### src/rtl/uart_ws2812_core.sv
// 8N1 UART receiver plus WS2812 24-bit GRB pixel serializer; the two halves share only the clock and reset.
// Optional macro UART_RX_ERR_EN adds an o_rx_err one-cycle pulse on a stop bit that samples low.
module uart_ws2812_core #(
  parameter int CLK_HZ   = 12000000,
  parameter int BAUD     = 115200,
  parameter int T0H_CYC  = 4,
  parameter int T1H_CYC  = 8,
  parameter int TBIT_CYC = 15
) (
  input  logic       CLK,
  input  logic       RST_N,
  input  logic       i_rx,
  output logic [7:0] o_rx_data,
  output logic       o_rx_valid,
`ifdef UART_RX_ERR_EN
  output logic       o_rx_err,
`endif
  input  logic       i_pix_valid,
  input  logic [7:0] i_r,
  input  logic [7:0] i_g,
  input  logic [7:0] i_b,
  output logic       o_dout,
  output logic       o_busy
);

  localparam int CLKS_PER_BIT = CLK_HZ / BAUD;
  localparam int HALF_BIT     = CLKS_PER_BIT / 2;
  localparam int CNT_W        = $clog2(CLKS_PER_BIT + 1);
  localparam int CYC_W        = $clog2(TBIT_CYC + 1);

  typedef enum logic [1:0] {RX_IDLE, RX_START, RX_DATA, RX_STOP} rx_state_t;
  typedef enum logic {TX_IDLE, TX_SEND} tx_state_t;

  rx_state_t        rx_state;
  logic             rx_meta, rx_sync, rx_prev;
  logic [CNT_W-1:0] rx_cnt;
  logic [2:0]       rx_bit;
  logic [7:0]       rx_shift;

  tx_state_t        tx_state;
  logic [23:0]      tx_shift;
  logic [4:0]       tx_bit;
  logic [CYC_W-1:0] tx_cyc;
  logic [CYC_W-1:0] high_cyc;

  // Synchronizer idles high so reset release is never seen as a start edge.
  always_ff @(posedge CLK or negedge RST_N) begin
    if (!RST_N) begin
      rx_meta <= 1'b1;
      rx_sync <= 1'b1;
      rx_prev <= 1'b1;
    end else begin
      rx_meta <= i_rx;
      rx_sync <= rx_meta;
      rx_prev <= rx_sync;
    end
  end

  always_ff @(posedge CLK or negedge RST_N) begin
    if (!RST_N) begin
      rx_state   <= RX_IDLE;
      rx_cnt     <= '0;
      rx_bit     <= '0;
      rx_shift   <= '0;
      o_rx_data  <= '0;
      o_rx_valid <= 1'b0;
`ifdef UART_RX_ERR_EN
      o_rx_err   <= 1'b0;
`endif
    end else begin
      o_rx_valid <= 1'b0;
`ifdef UART_RX_ERR_EN
      o_rx_err   <= 1'b0;
`endif
      case (rx_state)
        RX_IDLE: begin
          rx_cnt <= '0;
          if (rx_prev && !rx_sync) rx_state <= RX_START;
        end
        RX_START: begin
          if (rx_cnt == CNT_W'(HALF_BIT - 1)) begin
            rx_cnt   <= '0;
            rx_bit   <= '0;
            rx_state <= rx_sync ? RX_IDLE : RX_DATA;
          end else begin
            rx_cnt <= rx_cnt + 1'b1;
          end
        end
        RX_DATA: begin
          if (rx_cnt == CNT_W'(CLKS_PER_BIT - 1)) begin
            rx_cnt   <= '0;
            rx_shift <= {rx_sync, rx_shift[7:1]};
            rx_bit   <= rx_bit + 1'b1;
            if (rx_bit == 3'd7) rx_state <= RX_STOP;
          end else begin
            rx_cnt <= rx_cnt + 1'b1;
          end
        end
        RX_STOP: begin
          // Leave at the stop-bit centre so an immediately following start edge is caught.
          if (rx_cnt == CNT_W'(CLKS_PER_BIT - 1)) begin
            rx_cnt   <= '0;
            rx_state <= RX_IDLE;
            if (rx_sync) begin
              o_rx_data  <= rx_shift;
              o_rx_valid <= 1'b1;
            end
`ifdef UART_RX_ERR_EN
            else begin
              o_rx_err <= 1'b1;
            end
`endif
          end else begin
            rx_cnt <= rx_cnt + 1'b1;
          end
        end
        default: rx_state <= RX_IDLE;
      endcase
    end
  end

  assign high_cyc = tx_shift[23] ? CYC_W'(T1H_CYC) : CYC_W'(T0H_CYC);

  always_ff @(posedge CLK or negedge RST_N) begin
    if (!RST_N) begin
      tx_state <= TX_IDLE;
      tx_shift <= '0;
      tx_bit   <= '0;
      tx_cyc   <= '0;
      o_dout   <= 1'b0;
      o_busy   <= 1'b0;
    end else begin
      case (tx_state)
        TX_IDLE: begin
          o_dout <= 1'b0;
          if (i_pix_valid) begin
            tx_shift <= {i_g, i_r, i_b};
            tx_bit   <= '0;
            tx_cyc   <= '0;
            o_busy   <= 1'b1;
            o_dout   <= 1'b1;
            tx_state <= TX_SEND;
          end
        end
        TX_SEND: begin
          if (tx_cyc == CYC_W'(TBIT_CYC - 1)) begin
            tx_cyc <= '0;
            if (tx_bit == 5'd23) begin
              o_busy   <= 1'b0;
              o_dout   <= 1'b0;
              tx_state <= TX_IDLE;
            end else begin
              tx_bit   <= tx_bit + 1'b1;
              tx_shift <= {tx_shift[22:0], 1'b0};
              o_dout   <= 1'b1;
            end
          end else begin
            tx_cyc <= tx_cyc + 1'b1;
            // Registered output: decide the level for the coming cycle index.
            o_dout <= (CYC_W'(tx_cyc + 1'b1) < high_cyc);
          end
        end
        default: tx_state <= TX_IDLE;
      endcase
    end
  end

endmodule

### config.mk
export PLATFORM = ihp-sg13g2
export DESIGN_NAME = uart_ws2812_core
export DESIGN_NICKNAME = d
export VERILOG_FILES = /design/src/rtl/uart_ws2812_core.sv
export SDC_FILE = /design/constraint.sdc
export NUM_CORES = 1
export LEC_CHECK = 0
export BUFFER_PORTS_ARGS = -buffer_cell sg13g2_buf_1
export CAP_MARGIN = 20
export CORE_AREA = 18 18 161 164
export CTS_BUF_LIST = sg13g2_buf_2 sg13g2_buf_4 sg13g2_buf_8
export CTS_CLUSTER_SIZE = 7
export DETAILED_ROUTE_END_ITERATION = 8
export DIE_AREA = 0 0 179 182
export HOLD_SLACK_MARGIN = 0.06
export SKIP_LAST_GASP = 1
export SLEW_MARGIN = 10
export SYNTH_ARGS = -nofsm -noshare
export SYNTH_HDL_FRONTEND = slang
export SYNTH_SLANG_ARGS = --single-unit
### constraint.sdc
create_clock -name CLK -period 1.05 [get_ports CLK]
set_clock_uncertainty 0.05 [all_clocks]
set_input_delay 0.0525 -clock CLK [delete_from_list [all_inputs] [get_ports CLK]]
set_output_delay 0.0525 -clock CLK [all_outputs]
set_load 0.02 [all_outputs]
; Yosys cells after proc, flatten, opt, wreduce, memory -nomap -nowiden
; Index checks and enable logic that the tools add are counted.
[op_classes]
add_sub_neg = 4
n_mul = 0
div = 0
order_cmp = 1
n_eq_ne = 17
n_shift = 0
mux = 38
bitwise = 1
n_reduce_logical = 11
[ops]
columns = operator, n
row1 = two-way mux 24 bit, 3
row2 = one-hot mux 24 bit (2 select lines), 1
row3 = one-hot mux 7 bit (3 select lines), 1
row4 = two-way mux 5 bit, 3
row5 = two-way mux 7 bit, 2
row6 = "!= test 2 bit, second input constant", 7
row7 = two-way mux 2 bit, 6
row8 = two-way mux 4 bit, 3
row9 = AND reduction 3 bit, 4
row10 = two-way mux 1 bit, 10
row11 = one-hot mux 5 bit (2 select lines), 1
row12 = one-hot mux 2 bit (4 select lines), 1
row13 = one-hot mux 4 bit (2 select lines), 1
row14 = "adder 7 x 1 -> 7 bit, second input constant", 1
row15 = "equality test 7 x 6 -> 1 bit, second input constant", 1
row16 = "equality test 7 bit, second input constant", 1
row17 = two-way mux 3 bit, 2
row18 = one-hot mux 1 bit (2 select lines), 3
row19 = one-hot mux 3 bit (2 select lines), 1
row20 = "adder 5 x 1 -> 5 bit, second input constant", 1
row21 = "equality test 5 bit, second input constant", 1
row22 = AND reduction 5 bit, 1
row23 = "adder 4 x 1 -> 4 bit, second input constant", 1
row24 = "equality test 2 bit, second input constant", 2
row25 = other kinds (13), 14
[word_totals]
ff_bits = 68
latchBits = 0
mem_bits_rw = 0
romBits = 0
input_bits = 28
out_inout_bits = 11
wordCells = 87
n_memories = 0

; Longest topological paths before layout
[logic_depth]
depth_word = 4
mapped_depth = 6

; Worst setup path after synthesis
; No wires, ideal clock.
[synth_timing]
path_type = reg2reg
from = reg tx_cyc[3]
to = reg tx_shift[13]
setup_time_ns = 0.122
t_arrival_ns = 0.987
required_time_ns = 0.878
setup_slack_ns = -0.109
stages_incl_launch_ff = 6
path_buffers = 1
synth_period_minus_slack_ns = 1.159
cell_sequence = dfrbpq_1 -> nand2_2 -> or3_1 -> a21oi_2 -> buf_8 -> mux2_1
[synth_via]
elab_chain_len = 3
[synth_rtl]
columns = item, line
row1 = start: declaration, 43  ; logic [CYC_W-1:0] tx_cyc;
row2 = start signal: assignment, 158  ; tx_cyc <= tx_cyc + 1'b1;
row3 = equality test 4 bit, 146  ; if (tx_cyc == CYC_W'(TBIT_CYC - 1)) begin
row4 = != test 2 x 1 -> 1 bit (no line), --
row5 = AND reduction 3 bit (no line), --
row6 = end signal: assignment, 137  ; tx_shift <= {i_g, i_r, i_b};
row7 = end signal: assignment, 154  ; tx_shift <= {tx_shift[22:0], 1'b0};
row8 = end: declaration, 41  ; logic [23:0] tx_shift;
; Every way passes these cells.
; A chain may end at the register's enable or synchronous reset.

; Worst setup path after layout
[layout_timing]
from = reg rx_cnt[4]
to = reg o_rx_data[4]
[layout_via]
elab_chain_len = 2
[layout_rtl]
columns = item, line
row1 = start: declaration, 36  ; logic [CNT_W-1:0] rx_cnt;
row2 = start signal: assignment, 86  ; rx_cnt <= rx_cnt + 1'b1;
row3 = start signal: assignment, 96  ; rx_cnt <= rx_cnt + 1'b1;
row4 = start signal: assignment, 114  ; rx_cnt <= rx_cnt + 1'b1;
row5 = equality test 7 bit, 101  ; if (rx_cnt == CNT_W'(CLKS_PER_BIT - 1)) begin
row6 = AND reduction 3 bit (no line), --
row7 = end signal: assignment, 105  ; o_rx_data <= rx_shift;
row8 = end: declaration, 13  ; output logic [7:0] o_rx_data,
; Every way passes these cells.

==> results.sh <==
export IMPL_die_h_um=182
export IMPL_yosysTopAreaCellShare_pct=55.2
export IMPL_clockBufferDepth=2
export IMPL_pre_cts_ws_ns=-0.0628
export IMPL_r2r_cells=6
export IMPL_holdPathStages=3
export IMPL_worstPathArrival_ns=1.15
export IMPL_hold_class="primary input to flop"
export IMPL_cts_htree_levels=4
export IMPL_grt_max_degree=17
export IMPL_setup_ws_ns=-0.0381
export IMPL_synth_area_per_cell_um2=21.4
export IMPL_cp_end_kind="flop"
export IMPL_cts_buffers=17
export IMPL_clk_latency_ns=0.23
export IMPL_yosys_warnings=1
export IMPL_cts_sinks=68
export IMPL_layout_common_cells="buf_1 (77), dfrbpq_1 (60), mux2_1 (59)"
export IMPL_tap_cells=0
export IMPL_viasPerCell=5.77
export IMPL_dr_pass1_iters=4
export IMPL_areaGrowthSynthToFinish_pct=25.6
export IMPL_antenna_found_initial=0
export IMPL_routed_wl_mm=10.2
export IMPL_fin_cells=417
export IMPL_numPortBuffers=38
export IMPL_tritoncts="built"
export IMPL_max_cap_violations=0
export IMPL_synth_cell_type_count=37
export IMPL_rsz0062_at_grt="yes"
export IMPL_die_w_um=179
export IMPL_failed_checks="fanout limit, setup timing"
export IMPL_routedWlPerCell_um=24.3
export IMPL_grt_total_usage_pct=4.41
export IMPL_relSlewSlack_pct=90.0
export IMPL_fin_crit_sh_pct=104
export IMPL_cts_root_buf="buf_8"
export IMPL_io_pins=39
export IMPL_placed_area_um2=6640
export IMPL_drv_slew=0
export IMPL_cellLeakagePower_nw=857
export IMPL_die_area_um2=32600
export IMPL_setup_viol=25
export IMPL_cp_max_fo=3
export IMPL_min_period_ns=1.09
export IMPL_clk_pin_slew_worst_paths_ns=0.03
export IMPL_mostFrequentLayoutCell="buf_1"
export IMPL_ir_drop_mv=7.18
export IMPL_required_ns=1.11
export IMPL_dp_cells=366
export IMPL_gp_congestion=0.474
export IMPL_hold_viol=0
export IMPL_num_antenna_cells=0
export IMPL_fin_tns_setup_ns=-0.256
export IMPL_drt_iter0_markers=104
export IMPL_grt_first_pass_wirelength_mm=16.4
export IMPL_startpoint_type="flop"
export IMPL_remaining_drc_errors=0
export IMPL_synth_area_leader_cell="dfrbpq_1"
export IMPL_synthTopCellsByArea="dfrbpq_1 (55%), mux2_1 (18%), mux2_2 (2.6%)"
export IMPL_start_util_pct=29.5
export IMPL_tightest_slew_ns=0.252
export IMPL_stdcell_area_um2=7580
export IMPL_crit_type="flop to flop"
export IMPL_detailroute_via_count=2405
export IMPL_fmax_mhz=919
export IMPL_core_area_um2=20500
export IMPL_globalRouteOverflowTotal=0
export IMPL_syn_cell_area_um2=6030
export IMPL_drv_fanout=1
export IMPL_n_fill_cell=1289
export IMPL_placementRows=38
export IMPL_ant_nets=0
export IMPL_nets=432
export IMPL_synth_seq_area_share_pct=55.2
export IMPL_synthesis_nets=310
export IMPL_hpwl_mm=7.55
export IMPL_drive_gt1_share_pct=17.3
export IMPL_outcome="finished with violations"
export IMPL_synth_ff_type="dfrbpq_1"
export IMPL_grt_pass1_vias=2612
export IMPL_synth_cells=282
export IMPL_ys_ff_latch=68
export IMPL_powerDensity_nw_per_um2=1140
-- flip-flops by register name (all words and copies together), names as in the netlist --
| register | cells |
|---|---|
| o_busy | 1 |
| tx_shift | 24 |
| rx_prev | 1 |
| rx_bit | 3 |
| rx_shift | 8 |
| o_dout | 1 |
| rx_cnt | 7 |
| rx_meta | 1 |
| rx_sync | 1 |
| o_rx_data | 8 |
| o_rx_valid | 1 |
| tx_state | 1 |
| tx_cyc | 4 |
| tx_bit | 5 |
| rx_state | 2 |
-- cell families (layout without fill, tap and decap cells) --
group                  Yosys count  in the layout  share of synthesized area (%)
AND/OR/NAND/NOR                 74             74                           11.6
AO/OA/AOI/OAI                   40             40                           6.64
XOR/XNOR                         5              5                           1.20
flip-flops                      68             68                           55.2
buffers and inverters           28            163                           4.96
multiplexers                    67             67                           20.4
-- power breakdown --
part	switching (W)	total (W)	internal (W)
Combinational	0.000772	0.00183	0.00105
Sequential	0.000271	0.00479	0.00452
Clock	0.000756	0.00202	0.00126
Total	0.00180	0.00864	0.00684
-- worst max-delay path, cell delays in order, from the launching register on --
cell	delay [ns]
dfrbpq_2	0.18
nand3b_1	0.10
buf_4	0.10
or2_1	0.13
nor3_2	0.12
buf_2	0.13
mux2_1	0.16
-- cell type report --
type                            count  area [µm²]  area share, %
Inverter                           19         105           1.39
Multi-Input combinational cell    186        2440           32.2
Clock buffer                       20         428           5.65
Clock inverter                     12        65.3          0.862
Timing Repair Buffer              112        1200           15.8
Sequential cell                    68        3350           44.1
-- path summary, 6_finish.rpt --
| kind | slack [ns] | from | to |
|---|---|---|---|
| setup reg to reg | -0.04 | rx_cnt[4]$_DFF_PN0_ | o_rx_data[4]$_DFFE_PN0P_ |
| hold reg to reg | 0.15 | rx_meta$_DFF_PN1_ | rx_sync$_DFF_PN1_ |
| setup / recovery | -0.04 | rx_cnt[4]$_DFF_PN0_ | o_rx_data[4]$_DFFE_PN0P_ |
| min in group asynchronous | 0.15 | RST_N | tx_shift[12]$_DFFE_PN0P_ |
| hold / removal | 0.07 | i_b[7] | tx_shift[7]$_DFFE_PN0P_ |
| max in group asynchronous | 0.51 | RST_N | tx_shift[5]$_DFFE_PN0P_ |
-- per-layer routing --
metal / wire length [µm] / vias to the layer above / global-route usage [%] / share of wire [%]
Metal4: 76 / 0 / 0 / 0.75
Metal3: 4210 / 21 / 6.80 / 41
Metal2: 5870 / 1078 / 11.2 / 58
Metal1: - / 1306 / - / -
Metal5: 0 / - / 0 / 0
-- timing repair --
| action | CTS | global route |
|---|---|---|
| pin swaps | 3 | 7 |
| endpoints found under the hold margin | 9 | 3 |
| setup buffers | 5 | 3 |
| gates resized for setup | 9 | 12 |
| setup endpoints to repair | 43 | 45 |
| hold buffers | 9 | 3 |
-- synthesized netlist by cell type, types with 5 or more instances --
cell / n
buf_8: 5
nand2b_1: 6
mux2_2: 8
mux2_1: 59
and2_1: 5
inv_1: 18
nor2_1: 18
o21ai_1: 13
a22oi_1: 8
a21oi_1: 14
xnor2_1: 5
dfrbpq_1: 68
nand2_1: 11
-- per-stage QoR --
step,utilization [%],hold slack [ns],power [W]
2_1_floorplan,-,0.0533,0.00598
3_3_place_gp,32.4,0.118,0.00643
3_5_place_dp,32.4,0.111,0.00650
4_1_cts,36.1,0.0603,0.00861
5_1_grt,37.0,0.0604,0.00904
6_report,37.0,0.0741,0.00864
Note: power is estimated with default switching activity, not from simulation.
